--- config.mk ---
export PLATFORM = asap7
export DESIGN_NAME = esticador_pulso
export DESIGN_NICKNAME = d
export VERILOG_FILES = /design/src/rtl/esticador_pulso_pkg.sv /design/src/rtl/esticador_pulso_contador.sv /design/src/rtl/esticador_pulso.sv
export SDC_FILE = /design/constraint.sdc
export NUM_CORES = 1
export LEC_CHECK = 0
export ABC_AREA = 1
export BUFFER_PORTS_ARGS = -buffer_cell BUFx2_ASAP7_75t_R
export CORE_MARGIN = 0.5
export CORE_UTILIZATION = 25
export CORNER = TC
export DETAILED_ROUTE_END_ITERATION = 8
export PLACE_DENSITY_LB_ADDON = 0.15
export RECOVER_POWER = 50
export SLEW_MARGIN = 20
export SYNTH_ARGS = -nofsm -noshare
export SYNTH_HDL_FRONTEND = slang
export SYNTH_HIERARCHICAL = 1
export SYNTH_MINIMUM_KEEP_SIZE = 0
export SYNTH_SLANG_ARGS = --single-unit
--- constraint.sdc ---
# times in ps, capacitances in fF
create_clock -name CLOCK -period 415 [get_ports CLOCK]
set_input_delay 83 -clock CLOCK [delete_from_list [all_inputs] [get_ports CLOCK]]
set_output_delay 83 -clock CLOCK [all_outputs]
set_load 0.5 [all_outputs]
--- src/rtl/esticador_pulso_pkg.sv ---
// Shared definitions for the pulse stretcher that drives active-low indicators.
//   estado_t            : FSM state encoding (OCIOSO / ATIVO / PAUSA)
//   CICLOS_*_PADRAO     : default period lengths for a 50 MHz clock
package esticador_pulso_pkg;

    typedef enum logic [1:0] {
        OCIOSO = 2'b00,
        ATIVO  = 2'b01,
        PAUSA  = 2'b10
    } estado_t;

    // 100 ms lit, 50 ms forced dark gap at 50 MHz
    localparam int CICLOS_ATIVO_PADRAO     = 5000000;
    localparam int CICLOS_PAUSA_PADRAO     = 2500000;
    localparam int MAX_PENDENTES_PADRAO    = 3;
    localparam int LARGURA_CONTADOR_PADRAO = 24;
    localparam int LARGURA_PEND_PADRAO     = 2;

endpackage

--- src/rtl/esticador_pulso_contador.sv ---
// Loadable down-counter that times the lit and gap periods.
//   CLOCK    : system clock
//   RESET    : asynchronous active-low reset, clears the count
//   carga    : load valor on the next edge (has priority over counting)
//   valor    : value to load
//   habilita : decrement while nonzero
//   terminal : high when the count is zero
module contador_periodo #(
    parameter int LARGURA_CONTADOR = 24
) (
    input  logic                        CLOCK,
    input  logic                        RESET,
    input  logic                        carga,
    input  logic [LARGURA_CONTADOR-1:0] valor,
    input  logic                        habilita,
    output logic                        terminal
);

    logic [LARGURA_CONTADOR-1:0] contagem;

    always_ff @(posedge CLOCK or negedge RESET) begin
        if (!RESET) begin
            contagem <= '0;
        end else if (carga) begin
            contagem <= valor;
        end else if (habilita && (contagem != '0)) begin
            contagem <= contagem - 1'b1;
        end
    end

    assign terminal = (contagem == '0);

endmodule

--- src/rtl/esticador_pulso.sv ---
// Stretches one-cycle internal event pulses into human-visible active-low
// indicator periods: CICLOS_ATIVO cycles low, then CICLOS_PAUSA cycles high.
// Requests arriving while busy are queued (saturating) and replayed in order.
//   CLOCK         : system clock
//   RESET         : asynchronous active-low reset
//   pulso_entrada : one-cycle event request
//   saida_raw     : active-low indicator drive (registered)
//   ocupado       : high while a lit period or its gap is in progress
//   pendentes     : number of queued requests
//   estouro       : one-cycle pulse when a request is dropped (queue full)
module esticador_pulso
    import esticador_pulso_pkg::*;
#(
    parameter int CICLOS_ATIVO     = CICLOS_ATIVO_PADRAO,
    parameter int CICLOS_PAUSA     = CICLOS_PAUSA_PADRAO,
    parameter int MAX_PENDENTES    = MAX_PENDENTES_PADRAO,
    parameter int LARGURA_CONTADOR = LARGURA_CONTADOR_PADRAO,
    parameter int LARGURA_PEND     = LARGURA_PEND_PADRAO
) (
    input  logic                    CLOCK,
    input  logic                    RESET,
    input  logic                    pulso_entrada,
    output logic                    saida_raw,
    output logic                    ocupado,
    output logic [LARGURA_PEND-1:0] pendentes,
    output logic                    estouro
);

    localparam logic [LARGURA_CONTADOR-1:0] RECARGA_ATIVO =
        LARGURA_CONTADOR'(CICLOS_ATIVO - 1);
    localparam logic [LARGURA_CONTADOR-1:0] RECARGA_PAUSA =
        LARGURA_CONTADOR'((CICLOS_PAUSA > 0) ? (CICLOS_PAUSA - 1) : 0);
    localparam logic [LARGURA_PEND:0] LIMITE = (LARGURA_PEND + 1)'(MAX_PENDENTES);
    localparam bit TEM_PAUSA = (CICLOS_PAUSA > 0);

    estado_t                     estado;
    logic                        terminal;
    logic                        carga;
    logic [LARGURA_CONTADOR-1:0] valor;
    logic                        inc;
    logic                        fim_intervalo;
    logic                        repete;
    logic                        descarte;
    logic [LARGURA_PEND:0]       efetivo;
    logic [LARGURA_PEND:0]       restante;
    logic [LARGURA_PEND-1:0]     pend_prox;

    contador_periodo #(
        .LARGURA_CONTADOR(LARGURA_CONTADOR)
    ) u_contador (
        .CLOCK    (CLOCK),
        .RESET    (RESET),
        .carga    (carga),
        .valor    (valor),
        .habilita (estado != OCIOSO),
        .terminal (terminal)
    );

    always_comb begin
        inc     = pulso_entrada && (estado != OCIOSO);
        efetivo = {1'b0, pendentes} + {{LARGURA_PEND{1'b0}}, inc};

        // End-of-gap decision: last PAUSA cycle, or last ATIVO cycle when
        // there is no gap. A request arriving on this very cycle counts.
        fim_intervalo = 1'b0;
        if (terminal) begin
            fim_intervalo = (estado == PAUSA) || ((estado == ATIVO) && !TEM_PAUSA);
        end
        repete = fim_intervalo && (efetivo != '0);

        restante  = efetivo - {{LARGURA_PEND{1'b0}}, repete};
        descarte  = (restante > LIMITE);
        pend_prox = descarte ? LIMITE[LARGURA_PEND-1:0] : restante[LARGURA_PEND-1:0];

        carga = 1'b0;
        valor = RECARGA_ATIVO;
        if (estado == OCIOSO) begin
            carga = pulso_entrada;
        end else if ((estado == ATIVO) && terminal && TEM_PAUSA) begin
            carga = 1'b1;
            valor = RECARGA_PAUSA;
        end else if (repete) begin
            carga = 1'b1;
        end
    end

    always_ff @(posedge CLOCK or negedge RESET) begin
        if (!RESET) begin
            estado    <= OCIOSO;
            saida_raw <= 1'b1;
            ocupado   <= 1'b0;
            pendentes <= '0;
            estouro   <= 1'b0;
        end else begin
            pendentes <= pend_prox;
            estouro   <= descarte;
            case (estado)
                OCIOSO: begin
                    if (pulso_entrada) begin
                        estado    <= ATIVO;
                        saida_raw <= 1'b0;
                        ocupado   <= 1'b1;
                    end
                end
                ATIVO: begin
                    if (terminal) begin
                        if (TEM_PAUSA) begin
                            estado    <= PAUSA;
                            saida_raw <= 1'b1;
                        end else if (!repete) begin
                            estado    <= OCIOSO;
                            saida_raw <= 1'b1;
                            ocupado   <= 1'b0;
                        end
                    end
                end
                PAUSA: begin
                    if (terminal) begin
                        if (repete) begin
                            estado    <= ATIVO;
                            saida_raw <= 1'b0;
                        end else begin
                            estado  <= OCIOSO;
                            ocupado <= 1'b0;
                        end
                    end
                end
                default: begin
                    estado    <= OCIOSO;
                    saida_raw <= 1'b1;
                    ocupado   <= 1'b0;
                end
            endcase
        end
    end

endmodule

# Word-level counts from Yosys, hierarchy flattened
# Index checks and enable logic that the tools add are counted.
[word_totals] output_inout_bits=5 ff_bits=31 in_bits=3 elab_cells=54
[op_classes] mux=23 reduce_logical=13 order_cmp=1 add_sub_neg=3 n_bitwise=1 eq_ne=7
[ops] cell="2-to-1 mux 24 bit" n=3
[ops] cell="zero test 24 bit" n=1
[ops] cell="nonzero test 24 bit" n=1
[ops] cell="subtractor 24 x 1 -> 24 bit, second input constant" n=1
[ops] cell="2-to-1 mux 23 bit" n=1
[ops] cell="2-to-1 mux 1 bit" n=12
[ops] cell="!= test 2 bit, second input constant" n=5
[ops] cell="2-to-1 mux 2 bit" n=4
[ops] cell="AND reduction 4 bit" n=2
[ops] cell="one-hot mux 1 bit (3 select lines)" n=2
[ops] cell="one-hot mux 2 bit (3 select lines)" n=1
[ops] cell="logical AND 1 bit" n=4
[ops] cell="nonzero test 2 bit" n=2
[ops] cell="adder 2 x 1 -> 3 bit" n=1
[ops] cell="greater-than comparator 3 x 2 -> 1 bit, second input constant" n=1
[ops] cell="AND reduction 3 bit" n=1
[ops] cell="nonzero test 3 bit" n=1
[ops] cell="subtractor 3 x 1 -> 3 bit" n=1
[ops] cell="== test 2 x 1 -> 1 bit, second input constant" n=1
[ops] cell="== test 2 bit, second input constant" n=1
[ops] cell="zero test 2 bit" n=1
[ops] cell="NOT 1 bit" n=1

# Logic depth before layout (Yosys ltp)
# Gate-level depths: netlist (run 1).
[depth] word_depth=9 depth_mapped=15 ltp_nobuf=13

# Modules after synthesis
# The synthesis (run 1) kept the hierarchy.
[by_module_without_submodules] mod="contador_periodo" instances=1 area_each_um2=30.837 cells_per_inst=247 seq_area_each_um2=9.098
[by_module_without_submodules] mod="esticador_pulso" instances=1 area_each_um2=7.071 cells_per_inst=54 seq_area_each_um2=2.654

# Worst setup path before layout (run 1)
# OpenSTA, ideal clock, no wires.
[synth_path] kind="register -> register" from="register u_contador.contagem[0]" to="register u_contador.contagem[3]" required_time_ps=396.2 period_less_slack_ps=456.3 setup_ps=18.8 path_buffers=1 arrival_ps=437.5 path_stages_with_launch=15 slack_ps=-41.3 path_cell_list="DFFASRHQNx1 > NAND2x2 > NOR2x2 > NAND2x2 > NOR2x2 > AND4x1 > AND3x4 > OAI21x1 > AND2x2 > NAND2x1 > BUFx2 > INVx1 > OA21x2 > AO21x1 > OA21x2"
[synth_via] elab_chain_len=7 word_cells_on_any_way=13 cone_classes="1 x add/sub; 6 x mux; 6 x reduce/logical"
[synth_rtl] element="from (decl)" line="esticador_pulso_contador.sv:19" text="logic [LARGURA_CONTADOR-1:0] contagem;"
[synth_rtl] element="from (signal assigned)" line="esticador_pulso_contador.sv:25" text="contagem <= valor;"
[synth_rtl] element="from (signal assigned)" line="esticador_pulso_contador.sv:27" text="contagem <= contagem - 1'b1;"
[synth_rtl] element="zero test 24 bit *" line="esticador_pulso_contador.sv:31" text="assign terminal = (contagem == '0);"
[synth_rtl] element="net terminal" line="esticador_pulso.sv:37" text="logic terminal;"
[synth_rtl] element="2-to-1 mux 1 bit" line="esticador_pulso.sv:66" text="if (terminal) begin"
[synth_rtl] element="logical AND 1 bit" line="esticador_pulso.sv:69" text="repete = fim_intervalo && (efetivo != '0);"
[synth_rtl] element="2-to-1 mux 1 bit" line="esticador_pulso.sv:82" text="end else if (repete) begin"
[synth_rtl] element="2-to-1 mux 1 bit *" line="esticador_pulso.sv:79" text="end else if ((estado == ATIVO) && terminal && TEM_PAUSA) begin"
[synth_rtl] element="2-to-1 mux 1 bit *" line="esticador_pulso.sv:77" text="if (estado == OCIOSO) begin"
[synth_rtl] element="net carga" line="esticador_pulso.sv:38" text="logic carga;"
[synth_rtl] element="2-to-1 mux 24 bit or nonzero test 2 bit (tied branches)"
# Mark *: on every way through the listed nets, which the timed path passes. The rest lies on a longest branch. The select of a mux whose other input is x is not followed.
# A chain may end at the register's enable or synchronous reset.

# Final worst setup path (run 1)
[layout_path] from="register u_contador.contagem[11]" to="register u_contador.contagem[5]"
# Same word-level chain as after synthesis.

==> metrics.yaml, run 1 <==
finish:
  seq_area_um2: 11.8
  final_nets: 394
  area_growth_pct: 24.5
  layout_common_cells: "NAND2x1, BUFx3, TIEHIx1, DFFASRHQNx1, OAI21x1"
  final_util: 0.317
  nFillCells: 715
  layout_commonest_cell: "NAND2x1"
  diodes: 0
  layout-drive-gt1-share: 0.309
  stdcell_count: 482
  multi_input_area_um2: 23.7
worst_setup_path:
  arrival_ps: 437
  crit_slowest_cell: "DFFASRHQNx1"
  crit_fanout: 13
  max_stage_delay_ps: 70
  startpoint_type: "flip-flop"
  endpoint_kind: "flip-flop"
  worstReg2RegStart: "u_contador/contagem[11]"
  cpLargestDelayFamily: "simple AND/OR/NAND/NOR gates"
  critPathBufInv: 2
  cp_common_cell: "NAND2x1"
  ff2ff_path_depth: 14
  critical_path_class: "reg2reg"
  reg2reg_slack_ps: 20
  crit_chain: "NAND2x1, NOR2x1, NAND2x1, NOR2x2, AND4x1, AND3x4, OAI21x1, AND2x2, NAND2x1, BUFx6f, INVx3, OA21x2, AO21x1, OA21x2"
  r2r-end: "u_contador/contagem[5]"
  worstPathRequired_ps: 457
sta:
  setup_tns_ps: 0
  fin_crit_ps: 395
  setup_viol: 0
  clock_skew_ps: 4.16
  worst_pin_slew_ps: 84.0
  drv_slew: 0
  fin_crit_sh: 0.951
  timing.fmax_ghz: 2.53
  rsz0062_at_grt: "no"
  slew_headroom: 0.738
  hold_viol: 0
grt:
  grt_pass1_vias: 2452
  grt_first_pass_wirelength_um: 1250
  grt_remaining_overflow: 0
  track_usage: 0.0576
  grt_max_degree: 18
route:
  avgViaCountPerCell: 5.51
  wire_per_inst_um: 1.62
  wl_m4_um: 34
  wirelength_um: 781
  m3_length_um: 386
  dr.pass1.iters: 3
  drc_errors: 0
  ant_nets: 0
  vias: 2658
  maxUsedRoutingLayer: "M5"
  wl_m2_um: 351
  dr.first_iter.drc_count: 17
placed_design:
  dp.cells: 470
  io_buffers: 7
  dp_hpwl_um: 611
  routabilityCongestion: 0.519
die:
  ios: 8
  initial_core_util: 0.255
  die_w_um: 13.3
  die_area_um2: 177
  core.rowCount: 45
  core_area_um2: 149
  die_h_um: 13.3
pwr:
  clock_power_share: 0.125
  combPwrFrac: 0.600
  leakagePower_nw: 38.4
  powerDensity_nw_per_um2: 12400
  internal_power_mw: 0.333
  ir_drop_mv: 2.18
  power_switching_mw: 0.250
  p_sw_frac: 0.429
  seq_power_share: 0.275
logic_synthesis:
  ys_top_cells_by_area: "DFFASRHQNx1, NAND2x1, OAI21x1, AOI21x1, NOR2x1"
  avgSynthCellArea_um2: 0.126
  synth_cell_type_count: 31
  netlist_area_um2: 37.9
  yosysSeqAreaShare: 0.310
  ys_ff_latch: 31
  yosysTopAreaCell: "DFFASRHQNx1"
  synthCells: 301
  yosysTopAreaCellShare: 0.310
  yosysWarningCount: 33
clocking:
  cts-buffers-inserted: 5
  htreeDepth: 2
  cts-root-buf: "BUFx4"
  holdBufCountCts: 0
  clock_path_buffers: 2
  cts_tree: "done"
  clock_sinks: 31
  worst_skew_pair.late_latency_ps: 57
  clkTransAtPathRegs_ps: 22
run_status:
  status: "completed"
flow_run:
  drv_cap: 0
hold_path:
  hold_class: "in2async"
logic make-up (layout without fill, tap and decap cells):
kind of cell	after synthesis	count (layout)	share of synthesized area
compound gates	85	85	0.252
other cells	3	44	0.00346
simple gates	136	136	0.357
buf+inv	42	92	0.0612
xor+xnor	4	4	0.0169
flops	31	31	0.310
Yosys cell counts:
master and count:
NAND3x1 4, NOR2x2 4, NAND2x1 52, BUFx6f 1, INVx1 28, NOR2x1 25, OAI22x1 1, OR2x2 8
AND4x1 2, XOR2x2 4, AOI21x1 24, DFFASRHQNx1 31, TIELOx1 1, AOI22x1 6, AND3x1 1, BUFx2 7
BUFx3 3, NOR3x2 1, TIEHIx1 2, NAND2x2 5, AND2x2 20, OA21x2 11, INVx2 3, NAND3x2 1
OAI21x1 29, NOR3x1 3, AO21x1 14, AND3x2 1, AND3x4 1, OR3x1 7, OR4x1 1
through the flow:
| step | instance area [um^2] | setup slack (ps) | total power, mW | hold slack, ps |
|---|---|---|---|---|
| detailed placement | 45.9 | 11.4 | 0.515 | 57.4 |
| finish | 47.2 | 20.3 | 0.583 | 29.1 |
| floorplan | 39.9 | -7.82 | 0.434 | 54.8 |
| global route | 47.2 | 2.76 | 0.611 | 28.9 |
| global placement | 45.9 | 15.1 | 0.515 | 56.7 |
| CTS | 46.8 | 8.15 | 0.588 | 31.4 |
worst max path at each step:
stage | from | end | slack [ps] | depth (start not counted)
floorplan | u_contador/contagem[0] | u_contador/contagem[18] | -8 | 14
global placement | u_contador/contagem[9] | u_contador/contagem[7] | 15 | 14
detailed placement | u_contador/contagem[9] | u_contador/contagem[7] | 11 | 14
CTS | u_contador/contagem[12] | u_contador/contagem[3] | 8 | 14
global route | u_contador/contagem[13] | u_contador/contagem[3] | 3 | 14
finish | u_contador/contagem[11] | u_contador/contagem[5] | 20 | 14
state kept, by name, indices dropped and copies added, names as in the netlist:
signal	cells
saida_raw	1
pendentes	2
estado	2
estouro	1
u_contador/contagem	24
ocupado	1
what timing repair did:
| action | 4_1_cts | 5_1_grt |
|---|---|---|
| hold endpoints to repair | 0 | 0 |
| resized for setup | 0 | 1 |
| setup buffers | 0 | 4 |
| endpoints found under the setup margin | 0 | 6 |
metal layers:
layer	GRT usage	up-vias
M5	0.0119	0
M2	0.134	1478
M6	0	0
M4	0.0204	7
M1	-	1108
M7	0	-
M3	0.114	65
cell type report:
| cell class | count | share of cell area |
|---|---|---|
| Sequential cell | 31 | 0.249 |
| Timing Repair Buffer | 53 | 0.102 |
| Inverter | 31 | 0.0306 |
| Multi-Input combinational cell | 225 | 0.502 |
| Clock buffer | 8 | 0.0198 |
| Tap cell | 90 | 0.0556 |
| Tie cell | 44 | 0.0408 |
power groups by stage:
stage / clock network, mW / registers (mW) / logic [mW]
floorplan: 0 / 0.173 / 0.261
finish: 0.0729 / 0.161 / 0.350
global route: 0.0778 / 0.163 / 0.370
CTS: 0.0750 / 0.161 / 0.352
global placement: 0 / 0.164 / 0.352
detailed placement: 0 / 0.163 / 0.351
Power figures use the tool's default switching activity.
==> inputs of run 2 (changes only) <==
--- a/config.mk
+++ b/config.mk
@@ -7,7 +7,8 @@
 export LEC_CHECK = 0
 export ABC_AREA = 1
 export BUFFER_PORTS_ARGS = -buffer_cell BUFx2_ASAP7_75t_R
-export CORE_MARGIN = 0.5
+export CORE_ASPECT_RATIO = 0.9
+export CORE_MARGIN = 1.5
 export CORE_UTILIZATION = 25
 export CORNER = TC
 export DETAILED_ROUTE_END_ITERATION = 8
@@ -16,6 +17,4 @@
 export SLEW_MARGIN = 20
 export SYNTH_ARGS = -nofsm -noshare
 export SYNTH_HDL_FRONTEND = slang
-export SYNTH_HIERARCHICAL = 1
-export SYNTH_MINIMUM_KEEP_SIZE = 0
 export SYNTH_SLANG_ARGS = --single-unit
==> metrics.yaml, run 2 <==
die:
  die_area_um2: 197  # was 177 um^2
  die_w_um: 14.6  # was 13.3 um
  initial_core_util: 0.256  # was 0.255
  ios: 8  # unchanged
  core_area_um2: 119  # was 149 um^2
  core.rowCount: 38  # was 45
  die_h_um: 13.5  # was 13.3 um
clocking:
  cts-buffers-inserted: 5  # unchanged
  clock_sinks: 31  # unchanged
  clock_path_buffers: 2  # unchanged
  worst_skew_pair.late_latency_ps: 56  # was 57 ps
  cts-root-buf: "BUFx4"  # unchanged
  clkTransAtPathRegs_ps: 21  # was 22 ps
  post_cts_resized: 0  # unchanged
  holdBufCountCts: 0  # unchanged
  htreeDepth: 2  # unchanged
  cts_tree: "done"  # unchanged
  cts_setup_buffers: 0  # unchanged
worst_setup_path:
  startpoint_type: "flip-flop"  # unchanged
  worstReg2RegStart: "u_contador.contagem[0]"  # was u_contador/contagem[11]
  r2r-end: "u_contador.contagem[18]"  # was u_contador/contagem[5]
  critPathLaunch: "u_contador.contagem[0]"  # was u_contador/contagem[11]
  crit_fanout: 12  # was 13
  worstPathRequired_ps: 451  # was 457 ps
  critical_path_class: "reg2reg"  # unchanged
  critPathCapture: "u_contador.contagem[18]"  # was u_contador/contagem[5]
  reg2reg_slack_ps: 31  # was 20 ps
  arrival_ps: 420  # was 437 ps
  endpoint_kind: "flip-flop"  # unchanged
  ff2ff_path_depth: 9  # was 14
sta:
  setup_viol: 0  # unchanged
  setup_tns_ps: 0  # unchanged
  rsz0062_at_grt: "no"  # unchanged
  fin_crit_sh: 0.925  # was 0.951
  clock_skew_ps: 4.26  # was 4.16 ps
  slew_headroom: 0.541  # was 0.738
  drv_slew: 0  # unchanged
  whs_ps: 50.7  # was 29.1 ps
  worst_pin_slew_ps: 147  # was 84.0 ps
  fin_crit_ps: 384  # was 395 ps
  hold_viol: 0  # unchanged
  finalWorstSetupSlack_ps: 31.1  # was 20.3 ps
  timing.fmax_ghz: 2.60  # was 2.53 GHz
logic_synthesis:
  synthCells: 220  # was 301
  synth-compound-area-share: 0.218  # was 0.252
  yosysWarningCount: 1  # was 33
  synth.most_common_cell: "DFFASRHQNx1"  # was NAND2x1
  yosysTopAreaCellShare: 0.387  # was 0.310
  ys_ff_latch: 31  # unchanged
  yosysSeqAreaShare: 0.387  # was 0.310
  async_reset_ff_frac: 1.00  # unchanged
  synth-simple-area-share: 0.285  # was 0.357
  synth_cell_type_count: 29  # was 31
  ys_top_cells_by_area: "DFFASRHQNx1, NAND2x1, AOI21x1, NOR2x1, OAI21x1"  # was DFFASRHQNx1, NAND2x1, OAI21x1, AOI21x1, NOR2x1
  synth_comb_area_leader: "simple AND/OR/NAND/NOR gates"  # unchanged
  netlist_area_um2: 30.4  # was 37.9 um^2
  synth_ff_type: "DFFASRHQNx1"  # unchanged
  synth-xor-area-share: 0.0476  # was 0.0169
  yosysTopAreaCell: "DFFASRHQNx1"  # unchanged
  avgSynthCellArea_um2: 0.138  # was 0.126 um^2
  synth-adder-area-share: 0  # unchanged
  synth_common_cells: "DFFASRHQNx1, INVx1, NAND2x1, NOR2x1, AOI21x1"  # was NAND2x1, DFFASRHQNx1, OAI21x1, INVx1, NOR2x1
route:
  ant_nets: 0  # unchanged
  m3_length_um: 260  # was 386 um
  wl_m2_um: 265  # was 351 um
  wirelength_um: 566  # was 781 um
  wire_per_inst_um: 1.66  # was 1.62 um
  maxUsedRoutingLayer: "M5"  # unchanged
  wl_m4_um: 32  # was 34 um
  vias: 1987  # was 2658
  avgViaCountPerCell: 5.83  # was 5.51
  dr.pass1.iters: 2  # was 3
  drc_errors: 0  # unchanged
  dr.first_iter.drc_count: 21  # was 17
finish:
  reg_top3: "u_contador.contagem: 24 flops, estado: 2 flops, pendentes: 2 flops"  # was u_contador/contagem: 24 flops, estado: 2 flops, pendentes: 2 flops
  layout_common_cells: "DFFASRHQNx1, TIEHIx1, INVx1, NAND2x1, NOR2x1"  # was NAND2x1, BUFx3, TIEHIx1, DFFASRHQNx1, OAI21x1
  largest_register_ffs: 24  # unchanged
  layout-drive-gt1-share: 0.189  # was 0.309
  final_nets: 267  # was 394
  area_growth_pct: 15.9  # was 24.5%
  fin_area_um2: 35.2  # was 47.2 um^2
  diodes: 0  # unchanged
  largest_register: "u_contador.contagem"  # was u_contador/contagem
pwr:
  ir_drop_mv: 1.83  # was 2.18 mV
  leakagePower_nw: 25.3  # was 38.4 nW
  powerDensity_nw_per_um2: 8260  # was 12400 nW/um^2
  finalPower_mw: 0.291  # was 0.583 mW
grt:
  grt_first_pass_wirelength_um: 917  # was 1250 um
  grt_pass1_vias: 1820  # was 2452
  grt_remaining_overflow: 0  # unchanged
  grt_max_degree: 32  # was 18
  track_usage: 0.0375  # was 0.0576
placed_design:
  dp_slack_ps: 30.3  # was 11.4 ps
  routabilityCongestion: 0.529  # was 0.519
  io_buffers: 7  # unchanged
  placed_cell_area_um2: 34.3  # was 45.9 um^2
  dp_hpwl_um: 417  # was 611 um
run_status:
  status: "completed"  # unchanged
flow_run:
  drv_cap: 0  # unchanged
hold_path:
  hold_class: "in2async"  # unchanged
[run 2: power breakdown]
| group | switching (mW) | internal (mW) | total [mW] | leakage, nW |
|---|---|---|---|---|
| logic | 0.0507 | 0.0477 | 0.0984 | 18.8 |
| registers | 0.0240 | 0.0972 | 0.121 | 5.41 |
| clock network | 0.0310 | 0.0401 | 0.0711 | 1.14 |
[run 2: worst min-delay path by stage]
stage / start / to / slack, ps
final: RESET / pendentes[0] / 51
after global routing: RESET / pendentes[0] / 55
after CTS: RESET / u_contador.contagem[15] / 54
after detailed placement: u_contador.contagem[23] / u_contador.contagem[23] / 57
after global placement: u_contador.contagem[23] / u_contador.contagem[23] / 57
after floorplan: saida_raw / saida_raw / 55
[run 2: cells by family (layout without fill, tap and decap cells)]
kind of cell / after synthesis / in the layout
DFF: 31 / 31
and+or+nand+nor: 86 / 86
xor gates and xnor gates: 9 / 9
buffers and inverters: 34 / 49
AOI/OAI and AO/OA: 59 / 59
other: 1 / 31
[run 2: area by class of cell]
cell class / count / area, um^2
clock buffer: 8 / 0.933
fill: 555 / 83.4
inverter: 30 / 1.36
multi-input combinational: 154 / 16.7
sequential: 31 / 11.8
tap: 76 / 2.22
tie: 31 / 1.36
timing repair buffer: 11 / 0.860
[run 2: per-stage QoR]
stage	util	instances
2_1_floorplan	-	250
3_3_place_gp	0.289	333
3_5_place_dp	0.289	333
4_1_cts	0.297	341
5_1_grt	0.297	341
6_report	0.297	341
[run 2: per-layer routing]
metal	track usage	vias up
M1	-	774
M2	0.0937	1138
M3	0.0677	65
M4	0.0135	10
M5	0.00884	0
M6	0	0
M7	0	-
[run 2: worst max-delay path: stages (launching register included)]
cell and delay (ps):
DFFASRHQNx1 84, NAND2x2 29, NOR2x2 24, NAND2x2 32
NOR2x2 30, NAND2x2 27, NAND2x2 27, NAND3x2 52
INVx2 31, AOI22x1 22
==> inputs of run 3 (changes only) <==
--- a/config.mk
+++ b/config.mk
@@ -7,7 +7,6 @@
 export LEC_CHECK = 0
 export ABC_AREA = 1
 export BUFFER_PORTS_ARGS = -buffer_cell BUFx2_ASAP7_75t_R
-export CORE_ASPECT_RATIO = 0.9
 export CORE_MARGIN = 1.5
 export CORE_UTILIZATION = 25
 export CORNER = TC
==> metrics.yaml, run 3 (synthesized netlist as in run 2, its figures left out) <==
route:
  dr.pass1.iters: 4  # was 2
  drc_errors: 0  # unchanged
  m3_length_um: 266  # was 260 um
  dr.first_iter.drc_count: 25  # was 21
  wl_m4_um: 19  # was 32 um
  wl_m2_um: 262  # was 265 um
  ant_nets: 0  # unchanged
  wire_per_inst_um: 1.60  # was 1.66 um
  vias: 1904  # was 1987
  wirelength_um: 551  # was 566 um
  avgViaCountPerCell: 5.53  # was 5.83
finish:
  reg_top3: "u_contador.contagem: 24 flops, estado: 2 flops, pendentes: 2 flops"  # unchanged
  nFillCells: 553  # was 555
  largest_register: "u_contador.contagem"  # unchanged
  diodes: 0  # unchanged
  multi_input_area_um2: 16.7  # unchanged
  layout_common_cells: "DFFASRHQNx1, TIEHIx1, INVx1, NAND2x1, NOR2x1"  # unchanged
  largest_register_ffs: 24  # unchanged
  fin_area_um2: 35.3  # was 35.2 um^2
  seq_area_um2: 11.8  # unchanged
  area_growth_pct: 16.2  # was 15.9%
  layout-drive-gt1-share: 0.186  # was 0.189
  final_util: 0.298  # was 0.297
  final_nets: 267  # unchanged
  stdcell_count: 344  # was 341
clocking:
  holdBufCountCts: 0  # unchanged
  clock_sinks: 31  # unchanged
  worst_skew_pair.late_latency_ps: 55  # was 56 ps
  htreeDepth: 2  # unchanged
  cts-root-buf: "BUFx4"  # unchanged
  cts_setup_buffers: 0  # unchanged
  cts-buffers-inserted: 5  # unchanged
  clock_path_buffers: 2  # unchanged
  post_cts_resized: 0  # unchanged
  clkTransAtPathRegs_ps: 20  # was 21 ps
  cts_tree: "done"  # unchanged
die:
  die_w_um: 14.0  # was 14.6 um
  die_h_um: 14.0  # was 13.5 um
  core_area_um2: 118  # was 119 um^2
  initial_core_util: 0.256  # about the same
  ios: 8  # unchanged
  die_area_um2: 197  # about the same
  core.rowCount: 40  # was 38
pwr:
  powerDensity_nw_per_um2: 8220  # was 8260 nW/um^2
  clock_power_share: 0.241  # was 0.245
  seq_power_share: 0.418  # was 0.417
  finalPower_mw: 0.290  # was 0.291 mW
  ir_drop_mv: 1.76  # was 1.83 mV
  combPwrFrac: 0.341  # was 0.338
  power_switching_mw: 0.105  # was 0.106 mW
  internal_power_mw: 0.185  # about the same
  leakagePower_nw: 25.3  # unchanged
  p_sw_frac: 0.363  # was 0.364
sta:
  clock_skew_ps: 3.67  # was 4.26 ps
  drv_slew: 0  # unchanged
  slew_headroom: 0.550  # was 0.541
  hold_viol: 0  # unchanged
  worst_pin_slew_ps: 144  # was 147 ps
  setup_tns_ps: 0  # unchanged
  timing.fmax_ghz: 2.62  # was 2.60 GHz
  fin_crit_ps: 382  # was 384 ps
  rsz0062_at_grt: "no"  # unchanged
  setup_viol: 0  # unchanged
  fin_crit_sh: 0.920  # was 0.925
placed_design:
  placed_cell_area_um2: 34.4  # was 34.3 um^2
  dp_hpwl_um: 416  # was 417 um
  io_buffers: 7  # unchanged
  dp.cells: 337  # was 333
  routabilityCongestion: 0.526  # was 0.529
grt:
  grt_remaining_overflow: 0  # unchanged
  grt_first_pass_wirelength_um: 913  # was 917 um
  track_usage: 0.0367  # was 0.0375
  grt_pass1_vias: 1824  # was 1820
  grt_max_degree: 32  # unchanged
worst_setup_path:
  endpoint_kind: "flip-flop"  # unchanged
  critical_path_class: "reg2reg"  # unchanged
  arrival_ps: 417  # was 420 ps
  worstPathRequired_ps: 450  # was 451 ps
  crit_fanout: 12  # unchanged
  startpoint_type: "flip-flop"  # unchanged
hold_path:
  hold_class: "in2async"  # unchanged
flow_run:
  drv_cap: 0  # unchanged
run_status:
  status: "completed"  # unchanged
run 3: layer usage:
layer | vias to the layer above | GRT usage | share of wire
M2 | 1096 | 0.0913 | 0.48
M7 | - | 0 | 0
M6 | 0 | 0 | 0
M3 | 33 | 0.0688 | 0.48
M1 | 773 | - | -
M5 | 0 | 0.00806 | 0.0073
M4 | 2 | 0.0111 | 0.034
run 3: worst max-delay path, cell delays in order (launching register included):
cell and delay [ps]:
DFFASRHQNx1 84, NAND2x2 29, NOR2x2 24, NAND2x2 31, NOR2x2 30, NAND2x2 27, NAND2x2 27, NAND3x2 53
INVx2 30, AOI22x1 22
run 3: final timing paths:
path	slack (ps)	cells after the start	to	start
max reg2reg	33	9	u_contador.contagem[9]	u_contador.contagem[0]
min in group CLOCK	56	1	saida_raw	saida_raw
min	52	1	u_contador.contagem[8]	RESET
max in group asynchronous	298	1	saida_raw	RESET
max	33	9	u_contador.contagem[9]	u_contador.contagem[0]
min reg2reg	56	1	saida_raw	saida_raw
run 3: power by group through the flow:
stage / Clock (mW) / Combinational, mW / Sequential [mW]
after global routing: 0.0756 / 0.105 / 0.123
after floorplan: 0 / 0.0886 / 0.120
final: 0.0700 / 0.0988 / 0.121
after CTS: 0.0723 / 0.100 / 0.121
after detailed placement: 0 / 0.0996 / 0.124
after global placement: 0 / 0.100 / 0.124
run 3: metrics by stage:
| step | hold WS, ps | setup slack, ps |
|---|---|---|
| 6_report | 52.2 | 33.0 |
| 5_1_grt | 55.2 | 14.8 |
| 4_1_cts | 54.2 | 31.3 |
| 3_5_place_dp | 57.1 | 30.8 |
| 3_3_place_gp | 56.8 | 36.2 |
| 2_1_floorplan | 54.7 | 72.0 |
run 3: cell type report:
class | instances | area share
inverters | 30 | 0.0384
multi-input cells | 154 | 0.474
repair buffers | 11 | 0.0244
well taps | 80 | 0.0661
flip-flops and latches | 31 | 0.333
tie cells | 31 | 0.0384
clock buffers | 7 | 0.0252
